<file path="config.mk">
export PLATFORM = asap7
export DESIGN_NAME = max_score_collector_flat
export DESIGN_NICKNAME = d
export VERILOG_FILES = /design/src/rtl/max_score_collector_if.sv /design/src/rtl/max_score_collector.sv /design/src/flat_wrapper.sv
export SDC_FILE = /design/constraint.sdc
export NUM_CORES = 1
export LEC_CHECK = 0
export BUFFER_PORTS_ARGS = -buffer_cell BUFx3_ASAP7_75t_R
export CORE_UTILIZATION = 50
export CORNER = BC
export CTS_CLUSTER_SIZE = 10
export DETAILED_ROUTE_END_ITERATION = 12
export HOLD_SLACK_MARGIN = 6.0
export PLACE_DENSITY_LB_ADDON = 0.2
export SYNTH_ARGS = -nofsm -noshare
export SYNTH_HDL_FRONTEND = slang
export SYNTH_SLANG_ARGS = --single-unit
</file>
<file path="constraint.sdc">
# times in ps, capacitances in fF
create_clock -name clk -period 285 [get_ports clk]
set_clock_uncertainty 20 [all_clocks]
set_input_delay 42.75 -clock clk [delete_from_list [all_inputs] [get_ports clk]]
set_output_delay 42.75 -clock clk [all_outputs]
set_load 5 [all_outputs]
</file>
<file path="src/rtl/max_score_collector_if.sv">
// rtl/max_score_collector_if.sv - job, sample and result signals of the max-score collector
interface max_score_collector_if #(
  parameter int DATA_WIDTH = 10,
  parameter int CNT_WIDTH  = 12
);
  logic                  start;
  logic [CNT_WIDTH-1:0]  len;
  logic                  pe_valid;
  logic [DATA_WIDTH-1:0] tree_score;
  logic                  init_o;
  logic                  busy;
  logic                  out_valid;
  logic                  out_ready;
  logic [DATA_WIDTH-1:0] out_score;
  logic [CNT_WIDTH-1:0]  out_idx;

  modport master (
    output start, len, pe_valid, tree_score, out_ready,
    input  init_o, busy, out_valid, out_score, out_idx
  );

  modport slave (
    input  start, len, pe_valid, tree_score, out_ready,
    output init_o, busy, out_valid, out_score, out_idx
  );
endinterface

</file>
<file path="src/rtl/max_score_collector.sv">
// rtl/max_score_collector.sv - tracks best max-tree score and its sample index over one job
module max_score_collector #(
  parameter int DATA_WIDTH = 10,
  parameter int CNT_WIDTH  = 12
) (
  input  logic                 clk,
  input  logic                 rst_n,
  max_score_collector_if.slave bus
);

  typedef enum logic [2:0] {
    IDLE  = 3'd0,
    INIT  = 3'd1,
    RUN   = 3'd2,
    DRAIN = 3'd3,
    DONE  = 3'd4
  } state_t;

  state_t                state;
  logic [CNT_WIDTH-1:0]  len_q;
  logic [CNT_WIDTH-1:0]  cnt;
  logic                  drain_cnt;
  logic                  v1;
  logic                  v2;
  logic [CNT_WIDTH-1:0]  idx1;
  logic [CNT_WIDTH-1:0]  idx2;
  logic [DATA_WIDTH-2:0] best_mag;
  logic [CNT_WIDTH-1:0]  best_idx;
  logic                  init_q;
  logic                  busy_q;
  logic                  out_valid_q;

  logic [DATA_WIDTH-2:0] tree_mag;
  logic                  accept;
  logic                  last_sample;
  logic                  take;

  // Negative tree results can never beat the cleared best, so they count as zero.
  always_comb begin
    tree_mag    = bus.tree_score[DATA_WIDTH-1] ? '0 : bus.tree_score[DATA_WIDTH-2:0];
    accept      = (state == RUN) && bus.pe_valid;
    last_sample = accept && (cnt == len_q - 1'b1);
    take        = v2 && (tree_mag > best_mag) && ((state == RUN) || (state == DRAIN));
  end

  always_ff @(posedge clk or negedge rst_n) begin
    if (!rst_n) begin
      state       <= IDLE;
      len_q       <= '0;
      cnt         <= '0;
      drain_cnt   <= 1'b0;
      v1          <= 1'b0;
      v2          <= 1'b0;
      idx1        <= '0;
      idx2        <= '0;
      best_mag    <= '0;
      best_idx    <= '0;
      init_q      <= 1'b0;
      busy_q      <= 1'b0;
      out_valid_q <= 1'b0;
    end else begin
      // The tree result lags its sample by two edges; this pipe keeps index and valid aligned.
      v1   <= accept;
      idx1 <= cnt;
      v2   <= v1;
      idx2 <= idx1;

      if (take) begin
        best_mag <= tree_mag;
        best_idx <= idx2;
      end

      case (state)
        IDLE: begin
          if (bus.start) begin
            state    <= INIT;
            len_q    <= bus.len;
            cnt      <= '0;
            best_mag <= '0;
            best_idx <= '0;
            v1       <= 1'b0;
            v2       <= 1'b0;
            idx1     <= '0;
            idx2     <= '0;
            init_q   <= 1'b1;
            busy_q   <= 1'b1;
          end
        end
        INIT: begin
          init_q <= 1'b0;
          if (len_q == '0) begin
            state       <= DONE;
            out_valid_q <= 1'b1;
          end else begin
            state <= RUN;
          end
        end
        RUN: begin
          if (accept) begin
            cnt <= cnt + 1'b1;
          end
          if (last_sample) begin
            state     <= DRAIN;
            drain_cnt <= 1'b0;
          end
        end
        DRAIN: begin
          drain_cnt <= 1'b1;
          if (drain_cnt) begin
            state       <= DONE;
            out_valid_q <= 1'b1;
          end
        end
        DONE: begin
          if (bus.out_ready) begin
            state       <= IDLE;
            out_valid_q <= 1'b0;
            busy_q      <= 1'b0;
          end
        end
        default: begin
          state       <= IDLE;
          init_q      <= 1'b0;
          busy_q      <= 1'b0;
          out_valid_q <= 1'b0;
        end
      endcase
    end
  end

  assign bus.init_o    = init_q;
  assign bus.busy      = busy_q;
  assign bus.out_valid = out_valid_q;
  assign bus.out_score = {1'b0, best_mag};
  assign bus.out_idx   = best_idx;

endmodule

</file>
<file path="src/flat_wrapper.sv">
// flat-port wrapper written by rule: the top's interface ports become plain ports
module max_score_collector_flat 
#(
  parameter int DATA_WIDTH = 10,
  parameter int CNT_WIDTH  = 12
)
  (clk, rst_n, bus_start, bus_len, bus_pe_valid, bus_tree_score, bus_out_ready, bus_init_o, bus_busy, bus_out_valid, bus_out_score, bus_out_idx);
  max_score_collector_if #(.DATA_WIDTH(DATA_WIDTH), .CNT_WIDTH(CNT_WIDTH)) bus_i ();
  input  logic clk;
  input  logic rst_n;
  input wire logic [$bits(bus_i.start)-1:0] bus_start;
  input wire logic [$bits(bus_i.len)-1:0] bus_len;
  input wire logic [$bits(bus_i.pe_valid)-1:0] bus_pe_valid;
  input wire logic [$bits(bus_i.tree_score)-1:0] bus_tree_score;
  input wire logic [$bits(bus_i.out_ready)-1:0] bus_out_ready;
  output wire logic [$bits(bus_i.init_o)-1:0] bus_init_o;
  output wire logic [$bits(bus_i.busy)-1:0] bus_busy;
  output wire logic [$bits(bus_i.out_valid)-1:0] bus_out_valid;
  output wire logic [$bits(bus_i.out_score)-1:0] bus_out_score;
  output wire logic [$bits(bus_i.out_idx)-1:0] bus_out_idx;
  assign bus_i.start = bus_start;
  assign bus_i.len = bus_len;
  assign bus_i.pe_valid = bus_pe_valid;
  assign bus_i.tree_score = bus_tree_score;
  assign bus_i.out_ready = bus_out_ready;
  assign bus_init_o = bus_i.init_o;
  assign bus_busy = bus_i.busy;
  assign bus_out_valid = bus_i.out_valid;
  assign bus_out_score = bus_i.out_score;
  assign bus_out_idx = bus_i.out_idx;
  max_score_collector #(.DATA_WIDTH(DATA_WIDTH), .CNT_WIDTH(CNT_WIDTH)) u_core (.clk(clk), .rst_n(rst_n), .bus(bus_i));
endmodule
</file>
<file path="asap7_excerpts/config.mk">
# Excerpt of asap7/config.mk
# The design's config.mk overrides what is set with ?=.
export DONT_USE_CELLS          = *x1p*_ASAP7* *xp*_ASAP7*
export DONT_USE_CELLS          += SDF* ICG*
export IO_PLACER_H             ?= M4
export IO_PLACER_V             ?= M5
export MIN_ROUTING_LAYER       ?= M2
export MIN_CLK_ROUTING_LAYER   ?= M4
export MAX_ROUTING_LAYER       ?= M7
</file>
<file path="asap7_excerpts/tech.lef">
# Excerpt of asap7/lef/asap7_tech_1x_201209.lef
LAYER M1
  TYPE ROUTING ;
  DIRECTION VERTICAL ;
  PITCH 0.036 ;
  WIDTH 0.018 ;
END M1
LAYER M2
  TYPE ROUTING ;
  DIRECTION HORIZONTAL ;
  WIDTH 0.018 ;
  PITCH 0.045 0.036 ;
END M2
LAYER M3
  TYPE ROUTING ;
  DIRECTION VERTICAL ;
  PITCH 0.036 ;
  WIDTH 0.018 ;
END M3
LAYER M4
  TYPE ROUTING ;
  DIRECTION HORIZONTAL ;
  PITCH 0.048 ;
  WIDTH 0.024 ;
END M4
LAYER M5
  TYPE ROUTING ;
  DIRECTION VERTICAL ;
  PITCH 0.048 ;
  WIDTH 0.024 ;
END M5
LAYER M6
  TYPE ROUTING ;
  DIRECTION HORIZONTAL ;
  PITCH 0.064 ;
  WIDTH 0.032 ;
END M6
LAYER M7
  TYPE ROUTING ;
  DIRECTION VERTICAL ;
  PITCH 0.064 ;
  WIDTH 0.032 ;
  TYPE ROUTING ;
  DIRECTION VERTICAL ;
END M7
# Excerpt of asap7/lef/asap7sc7p5t_28_R_1x_220121a.lef
SITE asap7sc7p5t
  CLASS CORE ;
  SIZE 0.054 BY 0.270 ;
END asap7sc7p5t
</file>
<file path="asap7_excerpts/setRC.tcl">
# Excerpt of asap7/setRC.tcl
# kohm/um and fF/um, for estimates until the routed wires are extracted.
set_layer_rc -layer M2 -resistance 4.62311E-02 -capacitance 1.84542E-01
set_layer_rc -layer M3 -resistance 3.63251E-02 -capacitance 1.53955E-01
set_layer_rc -layer M4 -resistance 2.03083E-02 -capacitance 1.89434E-01
set_layer_rc -layer M5 -resistance 1.93005E-02 -capacitance 1.71593E-01
set_layer_rc -layer M6 -resistance 1.18619E-02 -capacitance 1.76146E-01
set_layer_rc -layer M7 -resistance 1.25311E-02 -capacitance 1.47030E-01
set_wire_rc -signal -resistance 3.23151E-02 -capacitance 1.73323E-01
set_wire_rc -clock -resistance 5.13971E-02 -capacitance 1.44549E-01
</file>
<file path="asap7_excerpts/cells.lib">
/* Excerpt of the cell library that the flow read, with its values unchanged. It holds, for a
   selection of cell families, the type with the most instances after synthesis of run 1. Some cells
   of the worst setup path after synthesis of run 1 are included. Delay tables are given for some
   arcs of that path, cut to the rows and columns near its slews and loads. Where several tables fit
   an arc's edges, the slowest sets its delay; tables that set no delay on this path are left out.
   Units and nominal conditions, the same in each file, are given once. Other cells, attributes and
   tables are omitted. */
/* asap7/lib/NLDM/asap7sc7p5t_AO_RVT_FF_nldm_211120.lib.gz */
library (asap7sc7p5t_AO_RVT_FF_nldm_211120) {
  delay_model : table_lookup;
  capacitive_load_unit (1,ff);
  leakage_power_unit : "1pW";
  time_unit : "1ps";
  voltage_unit : "1V";
  nom_temperature : 0;
  nom_voltage : 0.77;
  operating_conditions (PVT_0P77V_0C) {
    process : 1;
    temperature : 0;
    voltage : 0.77;
  }
  lu_table_template (delay_template_7x7_x1) {
    variable_1 : input_net_transition;
    variable_2 : total_output_net_capacitance;
  }
  cell (AO21x1_ASAP7_75t_R) {
    area : 0.08748;
    leakage_power () {
      value : 82.0151;
    }
    pin (Y) {
      direction : output;
      function : "(A1 * A2) + (B)";
    }
    pin (A1) {
      direction : input;
      capacitance : 0.620008;
    }
    pin (A2) {
      direction : input;
      capacitance : 0.634173;
    }
    pin (B) {
      direction : input;
      capacitance : 0.634463;
    }
  }
  cell (AOI211x1_ASAP7_75t_R) {
    area : 0.17496;
    pin (Y) {
      direction : output;
      function : "(!A1 * !B * !C) + (!A2 * !B * !C)";
      timing () {
        related_pin : "B";
        timing_sense : negative_unate;
        timing_type : combinational;
        when : "(!A1 * A2 * !C)";
        cell_rise (delay_template_7x7_x1) {
          index_1 ("5, 10");
          index_2 ("0.72, 1.44");
          values ( \
            "9.34377, 12.1395", \
            "10.4852, 13.2972" \
          );
        }
      }
    }
    pin (A1) {
      direction : input;
      capacitance : 0.91577;
    }
    pin (A2) {
      direction : input;
      capacitance : 0.997;
    }
    pin (B) {
      direction : input;
      capacitance : 0.975073;
    }
    pin (C) {
      direction : input;
      capacitance : 1.05968;
    }
  }
}
/* asap7/lib/NLDM/asap7sc7p5t_INVBUF_RVT_FF_nldm_220122.lib.gz */
library (asap7sc7p5t_INVBUF_RVT_FF_nldm_211120) {
  lu_table_template (delay_template_7x7_x1) {
    variable_1 : input_net_transition;
    variable_2 : total_output_net_capacitance;
  }
  cell (BUFx6f_ASAP7_75t_R) {
    area : 0.1458;
    pin (Y) {
      direction : output;
      function : "A";
      timing () {
        related_pin : "A";
        timing_sense : positive_unate;
        timing_type : combinational;
        cell_fall (delay_template_7x7_x1) {
          index_1 ("20, 40");
          index_2 ("5.76, 11.52");
          values ( \
            "18.0847, 20.795", \
            "22.59, 25.426" \
          );
        }
      }
    }
    pin (A) {
      direction : input;
      capacitance : 1.33316;
    }
  }
  cell (INVx1_ASAP7_75t_R) {
    area : 0.04374;
    leakage_power () {
      value : 32.6162;
    }
    pin (Y) {
      direction : output;
      function : "!A";
    }
    pin (A) {
      direction : input;
      capacitance : 0.683716;
    }
  }
  cell (INVx2_ASAP7_75t_R) {
    area : 0.05832;
    pin (Y) {
      direction : output;
      function : "!A";
      timing () {
        related_pin : "A";
        timing_sense : negative_unate;
        timing_type : combinational;
        cell_fall (delay_template_7x7_x1) {
          index_1 ("40, 80");
          index_2 ("1.44, 2.88, 5.76");
          values ( \
            "8.81972, 12.6278, 18.3764", \
            "10.8972, 15.9492, 23.5895" \
          );
        }
      }
    }
    pin (A) {
      direction : input;
      capacitance : 1.32045;
    }
  }
}
/* asap7/lib/NLDM/asap7sc7p5t_OA_RVT_FF_nldm_211120.lib.gz */
library (asap7sc7p5t_OA_RVT_FF_nldm_211120) {
  lu_table_template (delay_template_7x7_x1) {
    variable_1 : input_net_transition;
    variable_2 : total_output_net_capacitance;
  }
  cell (OA211x2_ASAP7_75t_R) {
    area : 0.11664;
    pin (Y) {
      direction : output;
      function : "(A1 * B * C) + (A2 * B * C)";
      timing () {
        related_pin : "C";
        timing_sense : positive_unate;
        timing_type : combinational;
        when : "(A1 * A2 * B)";
        cell_fall (delay_template_7x7_x1) {
          index_1 ("10, 20");
          index_2 ("2.88, 5.76");
          values ( \
            "31.5883, 36.2155", \
            "34.8739, 39.486" \
          );
        }
      }
    }
    pin (A1) {
      direction : input;
      capacitance : 0.541166;
    }
    pin (A2) {
      direction : input;
      capacitance : 0.570419;
    }
    pin (B) {
      direction : input;
      capacitance : 0.437017;
    }
    pin (C) {
      direction : input;
      capacitance : 0.447261;
    }
  }
  cell (OA21x2_ASAP7_75t_R) {
    area : 0.10206;
    leakage_power () {
      value : 118.393;
    }
    pin (Y) {
      direction : output;
      function : "(A1 * B) + (A2 * B)";
    }
    pin (A1) {
      direction : input;
      capacitance : 0.618357;
    }
    pin (A2) {
      direction : input;
      capacitance : 0.64849;
    }
    pin (B) {
      direction : input;
      capacitance : 0.636321;
    }
  }
}
/* asap7/lib/NLDM/asap7sc7p5t_SIMPLE_RVT_FF_nldm_211120.lib.gz */
library (asap7sc7p5t_SIMPLE_RVT_FF_nldm_250407) {
  lu_table_template (delay_template_7x7) {
    variable_1 : input_net_transition;
    variable_2 : total_output_net_capacitance;
  }
  cell (NOR2x1_ASAP7_75t_R) {
    area : 0.08748;
    cell_leakage_power : 45.8729;
    leakage_power () {
      value : 45.8729;
    }
    pin (Y) {
      direction : output;
      function : "(!A * !B)";
    }
    pin (A) {
      direction : input;
      capacitance : 1.08944;
    }
    pin (B) {
      direction : input;
      capacitance : 1.10419;
    }
  }
  cell (OR5x1_ASAP7_75t_R) {
    area : 0.11664;
    pin (Y) {
      direction : output;
      function : "(A) + (B) + (C) + (D) + (E)";
      timing () {
        related_pin : "A";
        timing_sense : positive_unate;
        timing_type : combinational;
        cell_fall (delay_template_7x7) {
          index_1 ("10, 20");
          index_2 ("1.44, 2.88, 5.76");
          values ( \
            "29.002, 34.1527, 42.6577", \
            "31.511, 36.6507, 45.1517" \
          );
        }
      }
      timing () {
        related_pin : "D";
        timing_sense : positive_unate;
        timing_type : combinational;
        cell_fall (delay_template_7x7) {
          index_1 ("20, 40");
          index_2 ("0.72, 1.44");
          values ( \
            "33.6021, 36.7786", \
            "36.3921, 39.5975" \
          );
        }
      }
    }
    pin (A) {
      direction : input;
      capacitance : 0.56734;
    }
    pin (B) {
      direction : input;
      capacitance : 0.522478;
    }
    pin (C) {
      direction : input;
      capacitance : 0.520474;
    }
    pin (D) {
      direction : input;
      capacitance : 0.52088;
    }
    pin (E) {
      direction : input;
      capacitance : 0.561649;
    }
  }
}
/* asap7/lib/NLDM/asap7sc7p5t_SEQ_RVT_FF_nldm_220123.lib */
library (asap7sc7p5t_SEQ_RVT_FF_nldm_220123) {
  lu_table_template (delay_template_7x7) {
    variable_1 : input_net_transition;
    variable_2 : total_output_net_capacitance;
  }
  cell (DFFASRHQNx1_ASAP7_75t_R) {
    area : 0.37908;
    leakage_power () {
      value : 190.671;
    }
    pin (QN) {
      direction : output;
      function : "IQN";
      timing () {
        related_pin : "CLK";
        timing_sense : non_unate;
        timing_type : rising_edge;
        cell_rise (delay_template_7x7) {
          index_1 ("5, 10, 20");
          index_2 ("1.44, 2.88, 5.76");
          values ( \
            "40.4758, 46.3054, 55.9834", \
            "42.001, 47.8334, 57.5094", \
            "44.7092, 50.5411, 60.2201" \
          );
        }
      }
    }
    pin (CLK) {
      direction : input;
      capacitance : 0.503152;
    }
    pin (D) {
      direction : input;
      capacitance : 0.623429;
    }
    pin (RESETN) {
      direction : input;
      capacitance : 0.802909;
    }
    pin (SETN) {
      direction : input;
      capacitance : 1.16446;
    }
    ff (IQN,IQNN) {
      clear : "!SETN";
      clocked_on : "CLK";
      next_state : "!D";
      preset : "!RESETN";
    }
  }
}
</file>
# Word level (Yosys, flattened, before mapping)
# Cells that the tools add are included.
# totals
reg_bits	78
out_inout_bits	25
wordCells	81
# op_classes
add_sub_neg	2
order_cmp	1
eq_ne	11
mux	32
bitwise	3
n_reduce_logical	19
# op_table
cell	count
2-to-1 mux 12 bit	8
2-to-1 mux 9 bit	4
one-hot mux 12 bit (2 select lines)	1
2-to-1 mux 3 bit	5
one-hot mux 3 bit (5 select lines)	1
adder 12 x 1 -> 12 bit (second input constant)	1
== test 12 bit	1
logical NOT 12 bit	1
subtractor 12 x 1 -> 12 bit (second input constant)	1
greater-than comparator 9 bit	1
2-to-1 mux 1 bit	9
!= test 2 x 1 -> 1 bit (second input constant)	4
AND reduction 2 bit	4
AND reduction 4 bit	2
== test 3 x 2 -> 1 bit (second input constant)	2
OR reduction 3 bit	2
logical AND 1 bit	4
!= test 2 bit (second input constant)	2
one-hot mux 1 bit (2 select lines)	2
one-hot mux 1 bit (4 select lines)	1
nonzero test 2 bit	2
== test 3 x 1 -> 1 bit (second input constant)	1
== test 3 bit (second input constant)	1
logical NOT 3 bit	1
5 further kinds	7

# Logic depth before layout (Yosys ltp)
# Gate-level depths: netlist of run 1.
# logic_depth
depth_word	7
ltp_mapped	9
mapped_depth_nobuf	7

# Worst setup path after synthesis of run 1
# OpenSTA, ideal clock, no wires.
# synth_path
path_kind	register to register
from	register u_core.best_mag[6]
to	register u_core.best_idx[10] (netlist: u_core.bus.out_idx[10])
setup_ps	15.5
arrival_time_ps	245.6
required_time_ps	249.5
setup_slack_ps	4.0
path_stages_with_launch	9
synth_period_minus_slack_ps	281.0
cell_sequence	DFFASRHQNx1 -> INVx2 -> OR5x1 -> AO33x2 -> OR5x1 -> OA211x2 -> BUFx6f -> OA21x2 -> AOI211x1
# synth_via
elab_chain_len	6
# synth_rtl
element	line_no	source
start: declaration	max_score_collector.sv:27	logic [DATA_WIDTH-2:0] best_mag;
start signal: assignment	max_score_collector.sv:69	best_mag <= tree_mag;
greater-than comparator 9 bit *	max_score_collector.sv:43	take = v2 && (tree_mag > best_mag) && ((state == RUN) || (state == DRAIN));
logical AND 1 bit * (2 in a row)	max_score_collector.sv:43	
2-to-1 mux 12 bit *	max_score_collector.sv:68	if (take) begin
2-to-1 mux 12 bit	max_score_collector.sv:75	if (bus.start) begin
2-to-1 mux 12 bit *	max_score_collector.sv:73	case (state)
end signal: assignment	max_score_collector.sv:70	best_idx <= idx2;
end: declaration	max_score_collector.sv:28	logic [CNT_WIDTH-1:0] best_idx;
# Mark *: on every way between the ends. The rest lies on a longest branch, timed or not.
# A chain may end at the register's enable or synchronous reset.

# Worst setup path after layout of run 1
# layout_path
from	register u_core.best_mag[5]
to	register u_core.best_idx[3] (netlist: u_core.bus.out_idx[3])
# The elaborated chain is that of the path after synthesis.

# The excerpt's cells in the synthesized netlist of run 1
# synth_cells_by_type
lib_cell	count	total_area_um2
DFFASRHQNx1	78	29.568
NOR2x1	52	4.549
INVx1	46	2.012
AO21x1	35	3.062
OA21x2	29	2.960
AOI211x1	13	2.274
BUFx6f	8	1.166
OR5x1	5	0.583
OA211x2	4	0.467
INVx2	1	0.058
other types (33)	151	16.111
all cells	422	62.811

# Slew, load and delay along the worst setup path after synthesis of run 1
# OpenSTA, ideal clock, no wires.
# synth_path_start
path_kind	register to register
launch_clk_at_ps	0.0
# synth_path_arcs
lib_cell	arc	edge_in_out	in_slew_ps	fanout	output_load_fF	arc_delay_ps	t_out_ps
DFFASRHQNx1	CLK->QN	rise->rise	0.0	6	5.27	52.8	52.8
INVx2	A->Y	rise->fall	41.1	2	5.52	18.0	70.8
OR5x1	D->Y	fall->fall	22.4	1	0.51	33.0	103.9
AO33x2	B2->Y	fall->fall	10.2	2	1.11	29.1	133.0
OR5x1	A->Y	fall->fall	10.4	2	1.52	29.4	162.4
OA211x2	C->Y	fall->fall	15.7	4	5.53	37.7	200.1
BUFx6f	A->Y	fall->fall	21.3	10	6.48	18.7	218.8
OA21x2	A2->Y	fall->fall	9.3	1	0.98	17.3	236.1
AOI211x1	B->Y	fall->rise	7.1	1	0.62	9.4	245.6
# synth_path_end
arrival_time_ps	245.6
required_time_ps	249.5
setup_slack_ps	4.0

==> results of run 1 <==
==> kinds of logic (layout without fill, tap and decap cells) <==
kind of cell	after synthesis	after routing
AND/OR/NAND/NOR	129	129
buffers and inverters	80	189
AO/OA/AOI/OAI	114	114
flip-flops	78	78
XOR/XNOR	19	19
other	2	79
==> critical path, cell delays in order (launching register included) <==
cell and delay [ps]:
DFFASRHQNx1 55, XNOR2x1 20, OR4x1 26, AO33x2 31, OR5x1 29, OA211x2 37, BUFx6f 19, OA21x2 19
AOI211x1 10
==> stage by stage <==
step / utilization [%] / worst slack (ps) / setup TNS, ps / total power, W
after global placement: 58.7 / 4.02 / 0 / 0.00145
after detailed placement: 58.7 / 0.767 / 0 / 0.00146
after global routing: 62.9 / -5.38 / -45.1 / 0.00180
final: 62.9 / 2.53 / 0 / 0.00174
after floorplan: - / 3.99 / 0 / 0.00132
after CTS: 62.2 / 1.53 / 0 / 0.00173
==> flip-flops by register name, summed over array words and instances (netlist names), 3 cells and up <==
name                cells
u_core.best_mag         9
u_core.idx1            12
u_core.bus.out_idx     12
u_core.cnt             12
u_core.len_q           12
u_core.state            3
u_core.idx2            12
==> cell usage after synthesis, types with 3 or more instances <==
cell,number
AND2x2,15
AND3x1,14
AND4x1,9
AO21x1,35
AO21x2,9
AO22x1,3
AO32x1,3
AOI211x1,13
AOI21x1,3
BUFx2,20
BUFx3,3
BUFx6f,8
DFFASRHQNx1,78
INVx1,46
NAND2x1,13
NOR2x1,52
OA211x2,4
OA21x2,29
OAI21x1,7
OR3x1,5
OR4x1,6
OR5x1,5
XNOR2x2,10
XOR2x2,7
==> where the power goes <==
part | internal (W) | switching (W) | total [W]
Combinational | 0.000466 | 0.000468 | 0.000934
Sequential | 0.000444 | 0.0000947 | 0.000539
Clock | 0.000106 | 0.000159 | 0.000265
Total | 0.00102 | 0.000722 | 0.00174
==> how the worst min path moves through the flow <==
stage | start | to | slack [ps] | cells past startpoint
global route | rst_n | u_core.bus.out_idx[5]$_DFF_PN0_ | -0.2 | 1
global placement | u_core.idx1[3]$_DFF_PN0_ | u_core.idx2[3]$_DFF_PN0_ | 16 | 1
detailed placement | u_core.idx1[1]$_DFF_PN0_ | u_core.idx2[1]$_DFF_PN0_ | 16 | 1
finish | rst_n | u_core.bus.out_idx[5]$_DFF_PN0_ | 1 | 1
CTS | bus_len[6] | u_core.len_q[6]$_DFFE_PN0P_ | 7 | 4
floorplan | rst_n | u_core.best_mag[0]$_DFF_PN0_ | 6 | 0
==> timing repair <==
item                                    CTS  global route
endpoints found under the setup margin    1            12
setup buffers                             0             2
resized for setup                         0             2
cloned                                    0             1
pin swaps                                 1             4
hold buffers                             37             8
endpoints found under the hold margin    25             8
==> final cells by class <==
type | instances | area [um^2]
well taps | 82 | 2.39
clock inverters | 6 | 0.554
tie cells | 79 | 3.46
repair buffers | 125 | 10.7
multi-input cells | 262 | 28.0
clock buffers | 10 | 1.09
fillers | 646 | 45.9
flip-flops and latches | 78 | 29.6
inverters | 48 | 2.14
==> per-layer routing <==
layer / track usage (%) / vias up / routed length, um
M1: - / 1696 / -
M2: 16.3 / 2383 / 403
M3: 16.1 / 180 / 541
M4: 2.53 / 42 / 73
M5: 2.69 / 0 / 34
M6: 0 / 0 / 0
M7: 0 / - / 0
==> flow_summary.toml, run 1 <==
[synthesis]
synth_comb_area_leader = "compound AO/OA/AOI/OAI gates"
yosysUniqueCellTypes = 43
yosys.area_share.xor_xnor_pct = 4.90
syn_inst = 422
netlist_area_um2 = 62.8
synth_flop_cell = "DFFASRHQNx1"
async_flop_share_pct = 100
yosysWarnings = 1
yosysTopAreaCell = "DFFASRHQNx1"
synth_top_area_share_pct = 47.1
yosys.area_share.adder_pct = 0
ys_ff_latch = 78
ys_seq_area_share_pct = 47.1
synth_top_cells_by_area = "DFFASRHQNx1, NOR2x1, AO21x1"
syn_area_per_cell_um2 = 0.149
yosys.area_share.simple_pct = 19.2
synth-compound-area-share_pct = 20.5

[floorplan]
die-area_um2 = 174
core-area_um2 = 124
initial_utilization_pct = 50.8
die_w_um = 13.2
fp-row-count = 41
die_y_um = 13.2
io-pin-count = 52

[place]
place.gp.congestion = 0.527
io_buffers = 50
dpl.hpwl_um = 761
dpl.cell_count = 626
placedInstanceArea_um2 = 72.7

[cts]
tritoncts = "done"
cts_buffers = 9
htree_num_levels = 3
clkTransAtPathRegs_ps = 19
clockBufferDepth = 2
clockRootBuffer = "BUFx4"
worstSkewPairLatency_ps = 48
numClockSinks = 78

[outcome]
outcome = "finished, final reports clean"

[timing]
tightest_slew_ps = 187
min_period_ps = 282
slew_viol_final = 0
rsz0062_at_grt = "yes"
finalCritPeriodShare_pct = 99.1
timing.fmax_mhz = 3540
final_hold_viol_count = 0
max_slew_margin_pct = 41.5
finalSetupViolations = 0
hold_ws_ps = 1.05

[detailed_routing]
wl_per_cell_um = 1.53
drcViolationCount = 0
totalWireLength_mm = 1.05
via_per_inst = 6.23
num_vias = 4301
ant_nets = 0
first_iter_violations = 111
drt_pass1_iterations = 4

[setup_path]
startpoint = "u_core.best_mag[5]$_DFF_PN0_"
r2r-end = "u_core.bus.out_idx[3]$_DFF_PN0_"
r2r_cells = 8
crit_path_start_kind = "register"
crit-reg2reg-launch = "u_core.best_mag[5]$_DFF_PN0_"
crit_end = "u_core.bus.out_idx[3]$_DFF_PN0_"
crit_required_ps = 299
critPathMaxFanout = 10
crit_path_end_kind = "register"
arrival_ps = 296
rrSetupSlack_ps = 3
crit_type = "reg -> reg"

[cells_and_area]
antenna_cells = 0
area_delta_synth_final_pct = 24.0
mostFrequentLayoutCells = "DFFASRHQNx1, TIEHIx1, BUFx3"
fin_nets = 630
fin_area_um2 = 77.9
fin_cells = 690
drive_gt1_share_pct = 37.3

[global_routing]
grt_pass1_vias = 4123
grt.total_usage_pct = 7.68
grt_max_degree = 79
grt_pass1_wl_mm = 1.79
grt-ovfl-total = 0

[power_and_ir_drop]
irDropWorstVdd_v = 0.0104
power.density_nw_per_um2 = 22300
p_leak_nw = 38.2

[job]
max_cap_viol_count = 0

[worst_hold_path]
hold_class = "in -> async"
(Power assumes the default switching activity.)
==> run 2: changes to the inputs <==
ABC_AREA = 1   (was unset)
==> flow_summary.toml, run 2 <==
[outcome]
outcome = "finished, final reports clean"

[cells_and_area]
mostFrequentLayoutCells = "DFFASRHQNx1, TIEHIx1, INVx1"
fin_nets = 669
fin_cells = 731
drive_gt1_share_pct = 30.6
area_delta_synth_final_pct = 21.3
post-route-util_pct = 62.1
antenna_cells = 0

[cts]
numClockSinks = 78
worstSkewPairLatency_ps = 48
clockBufferDepth = 2
clockRootBuffer = "BUFx4"
clkTransAtPathRegs_ps = 20
htree_num_levels = 3
cts_resized = 0
tritoncts = "done"
cts_buffers = 9

[synthesis]
ys_ff_latch = 78
yosysUniqueCellTypes = 31
syn_inst = 471
synth_top_area_share_pct = 44.1
netlist_area_um2 = 67.1
synth_top_cells_by_area = "DFFASRHQNx1, NOR2x1, OAI21x1"
ys_seq_area_share_pct = 44.1
yosys-top-cells-count = "DFFASRHQNx1, INVx1, NOR2x1, NAND2x1, OAI21x1"
yosysTopAreaCell = "DFFASRHQNx1"
async_flop_share_pct = 100
syn_area_per_cell_um2 = 0.142
synth_flop_cell = "DFFASRHQNx1"
yosysWarnings = 1
post-synth-top-count-cell = "DFFASRHQNx1"

[floorplan]
die_y_um = 13.6
die-area_um2 = 184
io-pin-count = 52
die_w_um = 13.6
fp-row-count = 42
core-area_um2 = 131
initial_utilization_pct = 51.2

[place]
io_buffers = 50
dp_slack_ps = 16.2
dpl.hpwl_um = 798
dpl.cell_count = 676
place.gp.congestion = 0.517

[global_routing]
grt-ovfl-total = 0
grt_max_degree = 79
grt.total_usage_pct = 7.65
grt_pass1_vias = 4223
grt_pass1_wl_mm = 1.82

[detailed_routing]
via_per_inst = 5.84
wl_per_cell_um = 1.44
dr_wl_m3_um = 557
route.m4.wl_um = 60
drt_pass1_iterations = 3
drcViolationCount = 0
first_iter_violations = 65
totalWireLength_mm = 1.05
num_vias = 4272
highest_layer = "M5"
ant_nets = 0
wirelength_m2_um = 396

[setup_path]
crit_path_start_kind = "register"
crit_required_ps = 300
crit_type = "reg -> reg"
arrival_ps = 273
crit_path_end_kind = "register"
slowest_delay_ps = 58
cp_slowest_cell = "DFFASRHQNx1"
path_delay_family = "simple AND/OR/NAND/NOR gates"
crit_buf_inv = 1
crit_path_cell_trace = "NAND2x1, NOR2x1, BUFx3, AND3x1, AND2x2, AND3x1, NAND2x1, AND2x2, NOR2x1"
critPathMaxFanout = 6

[timing]
finalSetupViolations = 0
setup_ws_ps = 26.6
timing.fmax_mhz = 3870
setup-tns-final_ps = 0
slew_viol_final = 0
min_period_ps = 258
rsz0062_at_grt = "no"
finalCritPeriodShare_pct = 90.7
final_hold_viol_count = 0
tightest_slew_ps = 203
max_slew_margin_pct = 36.5

[power_and_ir_drop]
power.density_nw_per_um2 = 22900
irDropWorstVdd_v = 0.00778
p_leak_nw = 41.8

[job]
max_cap_viol_count = 0

[worst_hold_path]
hold_class = "in -> reg"
run 2: cell types whose count changed after synthesis, moves of 17 or more:
cell and change:
AOI21x1 +19, INVx1 +18, NAND2x1 +25, NOR2x2 +17, OA21x2 -20, OAI21x1 +27
run 2: final cells by class:
type / count / area (um^2)
well taps: 84 / 2.45
clock inverters: 5 / 0.496
clock buffers: 11 / 1.22
multi-input cells: 301 / 32.4
fillers: 730 / 49.7
tie cells: 79 / 3.46
flip-flops and latches: 78 / 29.6
inverters: 71 / 3.22
repair buffers: 102 / 8.53
run 2: repair_timing:
action / CTS / global route
setup buffers: 0 / 0
hold buffers: 38 / 1
endpoints found under the hold margin: 23 / 1
run 2: worst register-to-register path, stage by stage, from the launching register on:
cell,delay (ps)
DFFASRHQNx1,58
NAND2x1,17
NOR2x1,22
BUFx3,22
AND3x1,23
AND2x2,21
AND3x1,27
NAND2x1,10
AND2x2,17
NOR2x1,7
run 2: cells by family (layout without fill, tap and decap cells):
family	after synthesis	count (layout)	share of synthesized area, %
compound gates	94	94	15.2
fa+ha+maj	3	3	0.587
xor+xnor	12	12	2.87
simple gates	192	192	29.6
other cells	2	79	0.130
flops	78	78	44.1
buf+inv	90	189	7.48
run 2: final timing paths:
check,startpoint,to,slack [ps],cells past startpoint
max,u_core.state[2]$_DFFE_PN0P_,u_core.cnt[9]$_DFFE_PN0P_,27,9
min,bus_tree_score[2],u_core.best_mag[2]$_DFF_PN0_,9,5
max reg2reg,u_core.state[2]$_DFFE_PN0P_,u_core.cnt[9]$_DFFE_PN0P_,27,9
min in group asynchronous,rst_n,u_core.len_q[3]$_DFFE_PN0P_,10,2
min reg2reg,u_core.idx1[4]$_DFF_PN0_,u_core.idx2[4]$_DFF_PN0_,14,1
max in group asynchronous,rst_n,u_core.bus.out_idx[11]$_DFF_PN0_,184,2
run 2: per-layer routing:
metal  global-route usage (%)  vias to the layer above
M2                       15.8                     2360
M1                          -                     1737
M5                       2.92                        0
M4                       1.89                       34
M6                          0                        0
M3                       16.6                      141
M7                          0                        -
run 2: through the flow:
stage          total power (W)  instance area [um^2]  hold slack, ps
2_1_floorplan          0.00144                  70.5            5.85
3_3_place_gp           0.00158                  76.8            15.8
3_5_place_dp           0.00159                  76.8            15.9
4_1_cts                0.00188                  81.3            6.41
5_1_grt                0.00194                  81.4            6.18
6_report               0.00187                  81.4            8.66
run 2: power by group:
| group | leakage (nW) | switching [W] | internal [W] |
|---|---|---|---|
| clock network | 1.35 | 0.000157 | 0.000117 |
| registers | 8.22 | 0.000101 | 0.000486 |
| logic | 32.2 | 0.000587 | 0.000417 |
| total | 41.8 | 0.000845 | 0.00102 |
==> run 3: changes to the inputs <==
--- a/config.mk
+++ b/config.mk
@@ -7,3 +7,2 @@
 export LEC_CHECK = 0
-export ABC_AREA = 1
 export BUFFER_PORTS_ARGS = -buffer_cell BUFx3_ASAP7_75t_R
==> constraint.sdc (replaced) <==
# times in ps, capacitances in fF
create_clock -name clk -period 285 [get_ports clk]
set_clock_uncertainty 20 [all_clocks]
set_input_delay 57 -clock clk [delete_from_list [all_inputs] [get_ports clk]]
set_output_delay 57 -clock clk [all_outputs]
set_load 5 [all_outputs]
==> flow_summary.toml, run 3 (synthesis gave the netlist of run 1 again) <==
[outcome]
outcome = "finished with violations"
violations = "negative setup slack"

[detailed_routing]
first_iter_violations = 74
wl_per_cell_um = 1.54
num_vias = 4205
totalWireLength_mm = 1.02
ant_nets = 0
wirelength_m2_um = 385
drt_pass1_iterations = 3
via_per_inst = 6.32
route.m4.wl_um = 75
dr_wl_m3_um = 527
drcViolationCount = 0

[cts]
numClockSinks = 78
clockBufferDepth = 2
tritoncts = "done"
clockRootBuffer = "BUFx4"
htree_num_levels = 3
cts_buffers = 9
clkTransAtPathRegs_ps = 17
worstSkewPairLatency_ps = 47

[floorplan]
die-area_um2 = 174
io-pin-count = 52
die_w_um = 13.2
core-area_um2 = 124
fp-row-count = 41
initial_utilization_pct = 50.8
die_y_um = 13.2

[cells_and_area]
mostFrequentLayoutCells = "BUFx3, DFFASRHQNx1, TIEHIx1"
area_delta_synth_final_pct = 22.5
fin_nets = 605
fin_area_um2 = 77.0
final_common_cell = "BUFx3"
antenna_cells = 0
fill_cells = 649
drive_gt1_share_pct = 34.6

[timing]
setup_ws_ps = -0.790
min_period_ps = 286
final_hold_viol_count = 0
tightest_slew_ps = 213
slew_viol_final = 0
finalCritPeriodShare_pct = 100
rsz0062_at_grt = "yes"
max_slew_margin_pct = 33.5
finalSetupViolations = 5
timing.fmax_mhz = 3500
setup-tns-final_ps = -2.17
hold_ws_ps = 7.86

[global_routing]
grt.total_usage_pct = 7.44
grt-ovfl-total = 0
grt_pass1_wl_mm = 1.74
grt_pass1_vias = 3950
grt_max_degree = 79

[power_and_ir_drop]
irDropWorstVdd_v = 0.0118
p_leak_nw = 38.5
total_power_w = 0.00183
power.density_nw_per_um2 = 23800

[place]
dpl.hpwl_um = 756
place.gp.congestion = 0.517
io_buffers = 50
dp_slack_ps = -12.3
placedInstanceArea_um2 = 73.3

[setup_path]
crit_required_ps = 297
arrival_ps = 298
crit_path_end_kind = "register"
crit_path_start_kind = "register"
crit_type = "reg -> reg"
critPathMaxFanout = 7

[worst_hold_path]
hold_class = "in -> async"

[job]
max_cap_viol_count = 0
[run 3: changes by cell type in the layout (fill, tap and decap cells not counted), sizes merged, moves of 12 or more]
cell    delta
AOI211    +13
OAI21     -27
AOI21     -19
OA21      +20
AO21      +19
NAND2     -29
NOR2      -25
INV       -28
NAND3     -12
AND2      -12
[run 3: critical path, cell delays in order, from the launching register on]
cell and delay [ps]:
DFFASRHQNx1 55, BUFx3 21, NAND2x1 7, AO21x1 16
AO33x2 31, OR5x1 31, OA211x2 39, BUFx6f 19
OA21x2 18, AOI211x1 10
[run 3: report_power, final]
group	switching, W	leakage, nW	internal, W
clock	0.000139	2.05	0.000216
combinational	0.000471	28.2	0.000468
sequential	0.0000909	8.22	0.000445
total	0.000700	38.5	0.00113
[run 3: stage by stage]
step / util, % / std cells
after global placement: 59.3 / 633
after CTS: 62.0 / 662
after global routing: 62.2 / 665
after floorplan: - / 499
final: 62.2 / 665
after detailed placement: 59.3 / 633
[run 3: timing repair]
item,4_1_cts,5_1_grt
hold endpoints to repair,13,0
gates cloned,0,1
pin swaps,1,10
gates resized for setup,0,2
setup buffers,0,2
hold buffers,13,0
endpoints found under the setup margin,6,19
[run 3: metal layers]
layer	global-route usage, %	vias up	part of all wire [%]
M5	2.81	0	3.3
M6	0	0	0
M1	-	1645	-
M7	0	-	0
M2	15.8	2330	38
M4	2.42	38	7.3
M3	15.4	192	51
[run 3: final timing paths]
kind,from,to,slack (ps),depth (start not counted)
setup / recovery,u_core.best_mag[6]$_DFF_PN0_,u_core.bus.out_idx[5]$_DFF_PN0_,-0.8,9
min in group clk,bus_len[8],u_core.len_q[8]$_DFFE_PN0P_,11,3
max in group asynchronous,rst_n,u_core.bus.init_o$_DFFE_PN0P_,182,1
hold reg to reg,u_core.idx1[4]$_DFF_PN0_,u_core.idx2[4]$_DFF_PN0_,14,1
hold / removal,rst_n,u_core.bus.out_idx[3]$_DFF_PN0_,8,1
setup reg to reg,u_core.best_mag[6]$_DFF_PN0_,u_core.bus.out_idx[5]$_DFF_PN0_,-0.8,9
[run 3: final cells by class]
type	count	area [um^2]	share of cell area, %
Timing Repair Buffer	100	9.00	11.7
Multi-Input combinational cell	262	28.0	36.4
Tie cell	79	3.46	4.49
Inverter	48	2.14	2.79
Tap cell	82	2.39	3.11
Sequential cell	78	29.6	38.4
Clock buffer	16	2.38	3.09
